### src/rtl/vga_write_arbiter_if.sv
// Object-side bus into the VGA write arbiter.
// Requests, packed pixel fields and one-hot grant.
interface vga_write_arbiter_if #(
  parameter int N  = 4,
  parameter int nX = 10,
  parameter int nY = 9,
  parameter int CW = 9
);
  logic [N-1:0]    req;
  logic [N*nX-1:0] obj_x;
  logic [N*nY-1:0] obj_y;
  logic [N*CW-1:0] obj_color;
  logic [N-1:0]    obj_write;
  logic [N-1:0]    gnt;

  modport master (
    output req,
    output obj_x,
    output obj_y,
    output obj_color,
    output obj_write,
    input  gnt
  );

  modport slave (
    input  req,
    input  obj_x,
    input  obj_y,
    input  obj_color,
    input  obj_write,
    output gnt
  );
endinterface

### src/rtl/vga_write_arbiter.sv
// Round-robin owner of the vga_adapter pixel port.
// Ports: CLOCK_50, Resetn (sync, low), bus (slave), VGA_*, busy, timeout_err.
module vga_write_arbiter #(
  parameter int N        = 4,
  parameter int nX       = 10,
  parameter int nY       = 9,
  parameter int CW       = 9,
  parameter int HOLD_W   = 17,
  parameter int MAX_HOLD = 100000
) (
  input  logic          CLOCK_50,
  input  logic          Resetn,
  vga_write_arbiter_if.slave bus,
  output logic [nX-1:0] VGA_x,
  output logic [nY-1:0] VGA_y,
  output logic [CW-1:0] VGA_color,
  output logic          VGA_write,
  output logic          busy,
  output logic [N-1:0]  timeout_err
);

  localparam int PW = (N > 1) ? $clog2(N) : 1;

  localparam logic [HOLD_W-1:0] HOLD_LAST =
    HOLD_W'(MAX_HOLD - 1);
  localparam logic [HOLD_W-1:0] HOLD_SAT =
    HOLD_W'(MAX_HOLD);

  typedef enum logic [1:0] {
    S_IDLE,
    S_GRANT,
    S_GAP
  } state_t;

  state_t           state_q, state_d;
  logic [N-1:0]     gnt_q, gnt_d;
  logic [PW-1:0]    own_q, own_d;
  logic [PW-1:0]    ptr_q, ptr_d;
  logic [HOLD_W-1:0] hold_q, hold_d;
  logic [N-1:0]     lock_q, lock_d;
  logic [N-1:0]     terr_q, terr_d;

  logic [N-1:0]     elig;
  logic [PW:0]      scan_res;
  logic             pick_ok;
  logic [PW-1:0]    pick;

  function automatic logic [PW-1:0] wrap_inc(
    input logic [PW-1:0] a
  );
    if (int'(a) >= N - 1) return '0;
    return a + 1'b1;
  endfunction

  // Returns {found, index} of first set bit of e
  // scanning p, p+1, ... modulo N.
  function automatic logic [PW:0] scan(
    input logic [N-1:0]  e,
    input logic [PW-1:0] p
  );
    logic          f;
    logic [PW-1:0] idx;
    int            c;
    f   = 1'b0;
    idx = '0;
    for (int i = 0; i < N; i++) begin
      c = int'(p) + i;
      if (c >= N) c = c - N;
      if (!f && e[c[PW-1:0]]) begin
        f   = 1'b1;
        idx = c[PW-1:0];
      end
    end
    return {f, idx};
  endfunction

  assign elig     = bus.req & ~lock_q;
  assign scan_res = scan(elig, ptr_q);
  assign pick_ok  = scan_res[PW];
  assign pick     = scan_res[PW-1:0];

  always_comb begin
    state_d = state_q;
    gnt_d   = gnt_q;
    own_d   = own_q;
    ptr_d   = ptr_q;
    hold_d  = hold_q;
    terr_d  = terr_q;
    // A locked-out requester is freed once it lets go.
    lock_d  = lock_q & bus.req;
    unique case (state_q)
      S_IDLE: begin
        if (pick_ok) begin
          state_d = S_GRANT;
          gnt_d   = '0;
          gnt_d[pick] = 1'b1;
          own_d   = pick;
          hold_d  = '0;
        end
      end
      S_GRANT: begin
        if (!bus.req[own_q]) begin
          state_d = S_GAP;
          gnt_d   = '0;
          ptr_d   = wrap_inc(own_q);
        end else if (hold_q == HOLD_LAST) begin
          state_d       = S_GAP;
          gnt_d         = '0;
          ptr_d         = wrap_inc(own_q);
          lock_d[own_q] = 1'b1;
          terr_d[own_q] = 1'b1;
        end else if (hold_q != HOLD_SAT) begin
          hold_d = hold_q + 1'b1;
        end
      end
      S_GAP: begin
        state_d = S_IDLE;
      end
      default: begin
        state_d = S_IDLE;
        gnt_d   = '0;
      end
    endcase
  end

  always_ff @(posedge CLOCK_50) begin
    if (!Resetn) begin
      state_q <= S_IDLE;
      gnt_q   <= '0;
      own_q   <= '0;
      ptr_q   <= '0;
      hold_q  <= '0;
      lock_q  <= '0;
      terr_q  <= '0;
    end else begin
      state_q <= state_d;
      gnt_q   <= gnt_d;
      own_q   <= own_d;
      ptr_q   <= ptr_d;
      hold_q  <= hold_d;
      lock_q  <= lock_d;
      terr_q  <= terr_d;
    end
  end

  // gnt is one-hot or zero, so OR-ing the selected
  // fields is a plain mux; zero grant gives zeros.
  always_comb begin
    VGA_x     = '0;
    VGA_y     = '0;
    VGA_color = '0;
    VGA_write = 1'b0;
    for (int k = 0; k < N; k++) begin
      if (gnt_q[k]) begin
        VGA_x     = VGA_x | bus.obj_x[k*nX +: nX];
        VGA_y     = VGA_y | bus.obj_y[k*nY +: nY];
        VGA_color = VGA_color
                  | bus.obj_color[k*CW +: CW];
        VGA_write = VGA_write | bus.obj_write[k];
      end
    end
  end

  assign bus.gnt     = gnt_q;
  assign busy        = (state_q == S_GRANT);
  assign timeout_err = terr_q;

endmodule

### src/flat_wrapper.sv
// flat-port wrapper written by rule: the top's interface ports become plain ports
module vga_write_arbiter_flat 
#(
  parameter int N        = 4,
  parameter int nX       = 10,
  parameter int nY       = 9,
  parameter int CW       = 9,
  parameter int HOLD_W   = 17,
  parameter int MAX_HOLD = 100000
)
  (CLOCK_50, Resetn, VGA_x, VGA_y, VGA_color, VGA_write, busy, timeout_err, bus_req, bus_obj_x, bus_obj_y, bus_obj_color, bus_obj_write, bus_gnt);
  vga_write_arbiter_if #(.N(N), .nX(nX), .nY(nY), .CW(CW)) bus_i ();
  input  logic CLOCK_50;
  input  logic Resetn;
  output logic [nX-1:0] VGA_x;
  output logic [nY-1:0] VGA_y;
  output logic [CW-1:0] VGA_color;
  output logic VGA_write;
  output logic busy;
  output logic [N-1:0] timeout_err;
  input wire logic [$bits(bus_i.req)-1:0] bus_req;
  input wire logic [$bits(bus_i.obj_x)-1:0] bus_obj_x;
  input wire logic [$bits(bus_i.obj_y)-1:0] bus_obj_y;
  input wire logic [$bits(bus_i.obj_color)-1:0] bus_obj_color;
  input wire logic [$bits(bus_i.obj_write)-1:0] bus_obj_write;
  output wire logic [$bits(bus_i.gnt)-1:0] bus_gnt;
  assign bus_i.req = bus_req;
  assign bus_i.obj_x = bus_obj_x;
  assign bus_i.obj_y = bus_obj_y;
  assign bus_i.obj_color = bus_obj_color;
  assign bus_i.obj_write = bus_obj_write;
  assign bus_gnt = bus_i.gnt;
  vga_write_arbiter #(.N(N), .nX(nX), .nY(nY), .CW(CW), .HOLD_W(HOLD_W), .MAX_HOLD(MAX_HOLD)) u_core (.CLOCK_50(CLOCK_50), .Resetn(Resetn), .bus(bus_i), .VGA_x(VGA_x), .VGA_y(VGA_y), .VGA_color(VGA_color), .VGA_write(VGA_write), .busy(busy), .timeout_err(timeout_err));
endmodule
### config.mk
export PLATFORM = asap7
export DESIGN_NAME = vga_write_arbiter_flat
export DESIGN_NICKNAME = d
export VERILOG_FILES = /design/src/rtl/vga_write_arbiter_if.sv /design/src/rtl/vga_write_arbiter.sv /design/src/flat_wrapper.sv
export SDC_FILE = /design/constraint.sdc
export NUM_CORES = 1
export LEC_CHECK = 0
export ABC_AREA = 1
export BUFFER_PORTS_ARGS = -buffer_cell BUFx4_ASAP7_75t_R
export CAP_MARGIN = 20
export CORE_ASPECT_RATIO = 0.5
export CORE_MARGIN = 0.75
export CORE_UTILIZATION = 30
export CORNER = BC
export DETAILED_ROUTE_END_ITERATION = 12
export GPL_TIMING_DRIVEN = 0
export PLACE_DENSITY = 0.61
export SLEW_MARGIN = 5
export SYNTH_ARGS = -nofsm -noshare
export SYNTH_HDL_FRONTEND = slang
export SYNTH_SLANG_ARGS = --single-unit
export TNS_END_PERCENT = 30
### constraint.sdc
# times in ps, capacitances in fF
create_clock -name CLOCK_50 -period 260 [get_ports CLOCK_50]
set_input_delay 13 -clock CLOCK_50 [delete_from_list [all_inputs] [get_ports CLOCK_50]]
set_output_delay 13 -clock CLOCK_50 [all_outputs]
set_load 1 [all_outputs]
==> results of run 1 <==
[report_power, final]
part | switching, mW | total, mW | internal, mW
Combinational | 0.398 | 0.836 | 0.439
Clock | 0.0729 | 0.142 | 0.0695
Sequential | 0.0119 | 0.250 | 0.238
Total | 0.482 | 1.23 | 0.746
[cells by family (layout without fill, tap and decap cells)]
kind of cell | Yosys count | after routing | synth area share
simple gates | 133 | 133 | 0.287
compound gates | 138 | 138 | 0.370
buf+inv | 80 | 252 | 0.102
flops | 35 | 35 | 0.220
xor+xnor | 6 | 6 | 0.0207
[final timing paths]
path,start,end,cells past startpoint
worst max-delay path,u_core.hold_q[0],u_core.hold_q[10],11
worst min-delay path,Resetn,u_core.state_q[0],3
worst max register to register,u_core.hold_q[0],u_core.hold_q[10],11
worst min register to register,u_core.timeout_err[1],u_core.timeout_err[1],1
[metal layers]
layer,GRT usage,vias up,share of wire
M7,0,-,0
M6,0,0,0
M5,0.0381,0,0.076
M4,0.0189,104,0.080
M3,0.143,264,0.43
M2,0.180,2123,0.41
M1,-,1707,-
[flip-flops by register name (all words and copies together) (netlist names)]
name and flops:
u_core.own_q 2, u_core.ptr_q 2, u_core.hold_q 17, u_core.timeout_err 4, u_core.bus.gnt 4, u_core.lock_q 4, u_core.state_q 2
[critical path: stages (launching register included)]
cell	delay, ps
DFFHQNx1	52
NOR2x2	22
NAND2x2	19
NOR2x2	17
NAND2x1	13
OAI21x1	16
AND2x4	24
NOR2x2	13
INVx3	9
BUFx6f	18
OAI21x1	11
AND2x4	14
[through the flow]
step	worst slack [ps]	utilization	power [mW]
floorplan	35.0	-	0.805
global placement	18.6	0.426	1.10
detailed placement	18.6	0.426	1.10
CTS	21.8	0.433	1.24
global route	14.8	0.433	1.28
finish	21.0	0.433	1.23
[Yosys cell counts, drive strengths merged]
master,n,area [µm²]
AO221,29,4.23
BUF,24,2.25
OAI21,18,2.10
AO22,29,3.81
NAND3,12,1.92
OA211,1,0.117
OA21,8,0.816
NOR3,3,0.481
AND4,5,0.510
OR3,1,0.0875
NAND2,50,4.49
NOR2,39,3.65
XOR2,5,0.802
OR2,1,0.0875
AOI211,3,0.525
OR5,1,0.117
AND3,6,0.525
AO21,8,0.700
OR4,3,0.306
XNOR2,1,0.160
AOI21,42,4.90
DFFHQN,35,10.2
INV,56,2.51
AND2,12,1.17
[layout make-up]
type | instances | area [µm²] | area share
Inverter | 56 | 2.51 | 0.0382
Tap cell | 64 | 1.87 | 0.0284
Multi-Input combinational cell | 277 | 31.5 | 0.479
Buffer | 24 | 2.25 | 0.0342
Timing Repair Buffer | 164 | 16.6 | 0.252
Clock buffer | 8 | 0.816 | 0.0124
Sequential cell | 35 | 10.2 | 0.155
==> results.json, run 1 <==
{
  "synth-seq-area-share": 0.220,
  "synth-seq-cells": 35,
  "grt_max_degree": 11,
  "coreArea_um2": 152,
  "vdd_drop_max_mv": 4.62,
  "status": "finished, final reports clean",
  "grt_usage": 0.0776,
  "dp_hpwl_um": 1050,
  "die_y_um": 10.3,
  "via_count": 4198,
  "antennaDiodeCount": 0,
  "critPathMaxFanout": 10,
  "syn_inst": 392,
  "ios": 160,
  "clk_latency_ps": 42,
  "final_common_cell": "BUFx4",
  "place_area_um2": 64.5,
  "drtIter0Drc": 90,
  "p_per_area_mw_per_mm2": 18700,
  "cts_resized": 0,
  "grt_pass1_vias": 4014,
  "cts_tree": "built",
  "design_area_um2": 65.7,
  "die_area_um2": 197,
  "fin_nets": 685,
  "cp-start-kind": "register",
  "reg2reg_slack_ps": 21,
  "cts_setup_buffers": 0,
  "max-clock-path-buffers": 2,
  "dr_wl_m4_um": 101,
  "start_util": 0.306,
  "place_congestion": 0.572,
  "cts_num_sinks": 35,
  "ys_warn_count": 1,
  "worstSetupEndpointType": "register",
  "drive_gt1_frac": 0.411,
  "drc": 0,
  "hold_class": "in -> reg",
  "nFillCells": 759,
  "drv_cap": 0,
  "finalSetupViolCount": 0,
  "arrival_ps": 274,
  "postCtsHoldBufs": 5,
  "hold_violations": 0,
  "fin_crit_sh": 0.919,
  "h-tree-depth": 2,
  "max_freq_mhz": 4180,
  "placedCellCount": 615,
  "drv_slew": 0,
  "crit_required_ps": 295,
  "avgSynthCellArea_um2": 0.119,
  "grt_overflow": 0,
  "grt_setup_unrepaired": "no",
  "worst_clock_skew_ps": 2.37,
  "routed_wl_um": 1260,
  "cts_root_buf": "BUFx4",
  "synth_area_um2": 46.5,
  "timing.hold.ws_ps": 3.43,
  "fin_cells": 628,
  "grt_pass1_wl_um": 1980,
  "tightestPinTransition_ps": 52.2,
  "finalSetupTns_ps": 0,
  "synth.net_count": 514,
  "path_class": "reg -> reg",
  "numCtsBuffers": 5,
  "clkTransAtPathRegs_ps": 17,
  "viasPerCell": 6.68,
  "antenna_left": 0,
  "m3_length_um": 542,
  "io_buffers": 159,
  "slew_headroom": 0.837,
  "die_x_um": 19.1,
  "power.leakage_nw": 41.3,
  "wire_per_inst_um": 2.01,
  "firstDrtPassIters": 4,
  "areaGrowthSynthToFinish_pct": 41.5,
  "wl_m2_um": 524,
  "min_period_ps": 239,
  "rows": 32,
  "final_cell_mix": "BUFx4 (164), INVx1 (54), NAND2x1 (48)",
  "yosysUniqueCellTypes": 32
}
Note: power is estimated with default switching activity, not from simulation.
==> inputs of run 2 (changes only) <==
--- a/config.mk
+++ b/config.mk
@@ -15,6 +15,7 @@
 export DETAILED_ROUTE_END_ITERATION = 12
 export GPL_TIMING_DRIVEN = 0
 export PLACE_DENSITY = 0.61
+export REMOVE_ABC_BUFFERS = 1
 export SLEW_MARGIN = 5
 export SYNTH_ARGS = -nofsm -noshare
 export SYNTH_HDL_FRONTEND = slang
==> run 2 against run 1 <==
Net effect:
- power shrank 1.1%
- cell count down 2.5%
- die area did not move
- worst hold slack worse by 1.5 ps
==> results.json, run 2 (synthesized netlist as in run 1, its figures left out) <==
{
  "areaGrowthSynthToFinish_pct": 38.7,
  "drc": 0,
  "place_congestion": 0.573,
  "die_area_um2": 197,
  "fin_crit_sh": 0.930,
  "clk_latency_ps": 42,
  "seq_power_share": 0.220,
  "antennaDiodeCount": 0,
  "coreArea_um2": 152,
  "firstDrtPassIters": 4,
  "worst_clock_skew_ps": 2.34,
  "drtIter0Drc": 111,
  "routed_wl_um": 1250,
  "rows": 32,
  "path_cells": "INVx3 > AOI21x1 > NOR2x1 > NOR2x2 > NAND3x1 > NAND2x2 > NOR2x1 > AOI21x1 > OA21x2",
  "p_clk_frac": 0.131,
  "arrival_ps": 276,
  "min_period_ps": 242,
  "cts_root_buf": "BUFx4",
  "antenna_left": 0,
  "multi_input_area_um2": 31.6,
  "vdd_drop_max_mv": 3.75,
  "crit_slowest_cell": "DFFHQNx2",
  "fin_nets": 669,
  "die_x_um": 19.1,
  "top_register": "u_core.hold_q",
  "m3_length_um": 529,
  "wire_per_inst_um": 2.05,
  "largest_reg_flops": 17,
  "pwr-share-comb": 0.649,
  "h-tree-depth": 2,
  "path_class": "reg -> reg",
  "grt_pass1_vias": 3993,
  "start_util": 0.306,
  "ios": 160,
  "dp_hpwl_um": 979,
  "finalSetupViolCount": 0,
  "die_y_um": 10.3,
  "via_count": 4184,
  "drv_cap": 0,
  "hold_violations": 0,
  "drive_gt1_frac": 0.396,
  "critPathMaxFanout": 10,
  "io_buffers": 159,
  "grt_usage": 0.0783,
  "fin_ws_ps": 18.1,
  "clkTransAtPathRegs_ps": 18,
  "grt_overflow": 0,
  "max-clock-path-buffers": 2,
  "p_sw_frac": 0.395,
  "post-route-util": 0.425,
  "final_cell_mix": "BUFx4 (164), INVx1 (54), NAND2x1 (48)",
  "hold_class": "in -> reg",
  "dp_slack_ps": -61.0,
  "place_area_um2": 62.3,
  "wl_m2_um": 501,
  "crit_required_ps": 294,
  "register_area_um2": 10.2,
  "max_freq_mhz": 4130,
  "critPathMaxStageDelay_ps": 57,
  "internal-power_mw": 0.735,
  "numCtsBuffers": 5,
  "drv_slew": 0,
  "tightestPinTransition_ps": 214,
  "viasPerCell": 6.84,
  "grt_setup_unrepaired": "no",
  "final_common_cell": "BUFx4",
  "nFillCells": 751,
  "cp-start-kind": "register",
  "cts_num_sinks": 35,
  "worstSetupEndpointType": "register",
  "grt_max_degree": 32,
  "design_area_um2": 64.4,
  "slew_headroom": 0.332,
  "cts_tree": "built",
  "p_per_area_mw_per_mm2": 18800,
  "power.leakage_nw": 40.1,
  "grt_pass1_wl_um": 2010,
  "status": "finished, final reports clean",
  "p_sw_mw": 0.479,
  "dr_wl_m4_um": 127
}
[run 2: cell count changes in the layout (fill, tap and decap cells not counted), sizes merged]
cell / delta
NOR2: +1
BUF: -18
INV: +1
[run 2: cell type report]
cell class / instances / share of cell area
Multi-Input combinational cell: 278 / 0.491
Timing Repair Buffer: 171 / 0.268
Sequential cell: 35 / 0.159
Inverter: 56 / 0.0391
Tap cell: 64 / 0.0290
Clock buffer: 7 / 0.0133
Clock inverter: 1 / 0.00113
[run 2: what timing repair did]
action	CTS	global route
setup buffers	4	3
hold buffers	5	0
gates cloned	1	0
pin swaps	1	0
hold endpoints to repair	8	0
endpoints found under the setup margin	21	12
resized for setup	2	1
[run 2: per-stage QoR]
step | instances | TNS [ps] | total power [mW] | hold slack (ps)
6_report | 612 | 0 | 1.21 | 1.97
5_1_grt | 612 | 0 | 1.26 | 0.220
4_1_cts | 609 | 0 | 1.21 | 1.85
3_5_place_dp | 591 | -818 | 1.04 | 36.5
3_3_place_gp | 591 | -786 | 1.04 | 36.2
2_1_floorplan | 368 | -284 | 0.746 | 13.0
[run 2: path summary, 6_finish.rpt]
check                                to                   from  cells past startpoint  slack [ps]
hold / removal          u_core.ptr_q[1]                 Resetn                      3           2
setup / recovery       u_core.hold_q[1]        u_core.ptr_q[0]                      9          18
setup reg to reg       u_core.hold_q[1]        u_core.ptr_q[0]                      9          18
hold reg to reg   u_core.timeout_err[2]  u_core.timeout_err[2]                      1          37
[run 2: power groups by stage]
stage | registers, mW | logic (mW) | clock network, mW
floorplan | 0.277 | 0.469 | 0
global placement | 0.280 | 0.758 | 0
detailed placement | 0.280 | 0.759 | 0
CTS | 0.268 | 0.779 | 0.161
global route | 0.269 | 0.826 | 0.168
finish | 0.267 | 0.789 | 0.159
[run 2: critical path: cells and delay by family, from the launching register on]
family | cells | cell delay [ps]
AND/OR/NAND/NOR | 5 | 103
AO/OA/AOI/OAI | 3 | 52
flip-flops | 1 | 57
buffers and inverters | 1 | 15
[run 2: metal layers]
| metal | vias up | GRT usage | share of wire |
|---|---|---|---|
| M7 | - | 0 | 0 |
| M5 | 0 | 0.0348 | 0.077 |
| M6 | 0 | 0 | 0 |
| M1 | 1676 | - | - |
| M3 | 275 | 0.144 | 0.42 |
| M4 | 104 | 0.0245 | 0.10 |
| M2 | 2129 | 0.179 | 0.40 |
==> inputs of run 3 (changes only) <==
--- a/config.mk
+++ b/config.mk
@@ -12,6 +12,7 @@
 export CORE_MARGIN = 0.75
 export CORE_UTILIZATION = 30
 export CORNER = BC
+export CTS_BUF_LIST = BUFx8_ASAP7_75t_R
 export DETAILED_ROUTE_END_ITERATION = 12
 export GPL_TIMING_DRIVEN = 0
 export PLACE_DENSITY = 0.61
==> run 3 against run 2 <==
Net effect:
- fmax fell by 0.70%
- setup slack worse by 1.7 ps
- clock power increased by 17%
- worst hold slack got worse by 0.86 ps
- critical path depth unchanged
- first-iteration DRC count is 1.8% higher
- register-to-register slack worse by 2 ps
- critical endpoint is now u_core.hold_q[4]
==> results.json, run 3 (synthesized netlist as in run 1, its figures left out) <==
{
  "coreArea_um2": 152,
  "drv_slew": 0,
  "tightestPinTransition_ps": 214,
  "drive_gt1_frac": 0.396,
  "dp_hpwl_um": 979,
  "path_cells": "INVx3 > AOI21x1 > NOR2x1 > NOR2x2 > NAND3x1 > NAND2x2 > NOR2x1 > AO21x1 > NOR2x1",
  "place_area_um2": 62.3,
  "antenna_left": 0,
  "cts_tree": "built",
  "grt_overflow": 0,
  "design_area_um2": 64.7,
  "via_count": 4170,
  "status": "finished, final reports clean",
  "post-route-util": 0.427,
  "r2r-start": "u_core.ptr_q[0]",
  "min_period_ps": 244,
  "final_cell_mix": "BUFx4 (159), INVx1 (54), NAND2x1 (48)",
  "wire_per_inst_um": 2.06,
  "h-tree-depth": 2,
  "cp-start-kind": "register",
  "ff2ff_path_depth": 9,
  "clk_latency_ps": 37,
  "hold_violations": 0,
  "drv_cap": 0,
  "drc": 0,
  "ios": 160,
  "path_class": "reg -> reg",
  "crit_path_end": "u_core.hold_q[4]",
  "place_congestion": 0.573,
  "top_register": "u_core.hold_q",
  "io_buffers": 159,
  "largest_reg_flops": 17,
  "crit_required_ps": 288,
  "antennaDiodeCount": 0,
  "register_area_um2": 10.2,
  "hold_class": "in -> reg",
  "numCtsBuffers": 5,
  "grt_max_degree": 32,
  "crit_top_cell": "NOR2x1",
  "areaGrowthSynthToFinish_pct": 39.3,
  "power.leakage_nw": 40.4,
  "grt_usage": 0.0782,
  "wl_m2_um": 501,
  "cp.depth": 9,
  "crit_slowest_cell": "DFFHQNx2",
  "die_area_um2": 197,
  "grt_setup_unrepaired": "no",
  "die_y_um": 10.3,
  "cts_root_buf": "BUFx8",
  "r2r-end": "u_core.hold_q[4]",
  "multi_input_area_um2": 31.6,
  "firstDrtPassIters": 4,
  "clkTransAtPathRegs_ps": 12,
  "p_per_area_mw_per_mm2": 19400,
  "routed_wl_um": 1260,
  "drtIter0Drc": 113,
  "dr_wl_m4_um": 124,
  "max_freq_mhz": 4110,
  "timing.critical_path.buf_inv": 1,
  "critPathMaxFanout": 10,
  "vdd_drop_max_mv": 4.44,
  "final_common_cell": "BUFx4",
  "finalSetupViolCount": 0,
  "path_delay_family": "simple AND/OR/NAND/NOR gates",
  "worst_clock_skew_ps": 2.02,
  "worstSetupEndpointType": "register",
  "m3_length_um": 536,
  "finalSetupTns_ps": 0,
  "startpoint": "u_core.ptr_q[0]",
  "viasPerCell": 6.81,
  "reg2reg_slack_ps": 16,
  "start_util": 0.306,
  "die_x_um": 19.1,
  "cts_num_sinks": 35,
  "arrival_ps": 272,
  "slew_headroom": 0.333,
  "grt_pass1_vias": 3961,
  "fin_crit_sh": 0.937,
  "fin_nets": 669,
  "max-clock-path-buffers": 2,
  "rows": 32,
  "grt_pass1_wl_um": 2010,
  "critPathMaxStageDelay_ps": 56,
  "nFillCells": 757
}
run 3: changes by cell type in the layout (fill, tap and decap cells not counted), sizes merged:
cell and change:
BUF -1, INV +1
run 3: what timing repair did:
action                                 CTS  global route
hold buffers                             1             0
endpoints found under the hold margin    4             0
gates cloned                             1             0
pin swaps                                1             0
resized for setup                        2             1
setup endpoints to repair               21            12
setup buffers                            4             7
run 3: layout make-up:
type                            count  share of cell area
Inverter                           56              0.0390
Clock inverter                      2             0.00203
Timing Repair Buffer              171               0.267
Tap cell                           64              0.0288
Multi-Input combinational cell    278               0.489
Sequential cell                    35               0.158
Clock buffer                        6              0.0162
run 3: through the flow:
| step | power (mW) | hold slack [ps] | setup slack (ps) | cells |
|---|---|---|---|---|
| after floorplan | 0.746 | 13.0 | -28.2 | 368 |
| after global placement | 1.04 | 36.2 | -59.5 | 591 |
| after detailed placement | 1.04 | 36.5 | -61.0 | 591 |
| after CTS | 1.23 | 0.807 | 3.41 | 605 |
| after global routing | 1.30 | 1.52 | 5.52 | 612 |
| final | 1.25 | 1.12 | 16.4 | 612 |
run 3: per-layer routing:
layer / vias up / part of all wire / GRT usage
M3: 262 / 0.43 / 0.144
M5: 0 / 0.076 / 0.0341
M7: - / 0 / 0
M1: 1676 / - / -
M2: 2133 / 0.40 / 0.179
M6: 0 / 0 / 0
M4: 99 / 0.099 / 0.0245
run 3: where the power goes:
| part | internal, mW | switching [mW] |
|---|---|---|
| Clock | 0.107 | 0.0787 |
| Sequential | 0.240 | 0.0290 |
| Combinational | 0.423 | 0.377 |
run 3: worst min path at each step:
stage | startpoint | to | slack [ps] | cells past startpoint
floorplan | Resetn | u_core.state_q[1] | 13 | 1
global placement | u_core.timeout_err[3] | u_core.timeout_err[3] | 36 | 1
detailed placement | u_core.timeout_err[2] | u_core.timeout_err[2] | 37 | 1
CTS | bus_req[0] | u_core.lock_q[0] | 0.8 | 3
global route | bus_req[0] | u_core.lock_q[0] | 2 | 3
finish | bus_req[0] | u_core.lock_q[0] | 1 | 3
run 3: worst min-delay path, delay by kind of cell:
kind,cells,cell delay (ps)
AOI/OAI and AO/OA,1,7
buffers and inverters,2,27
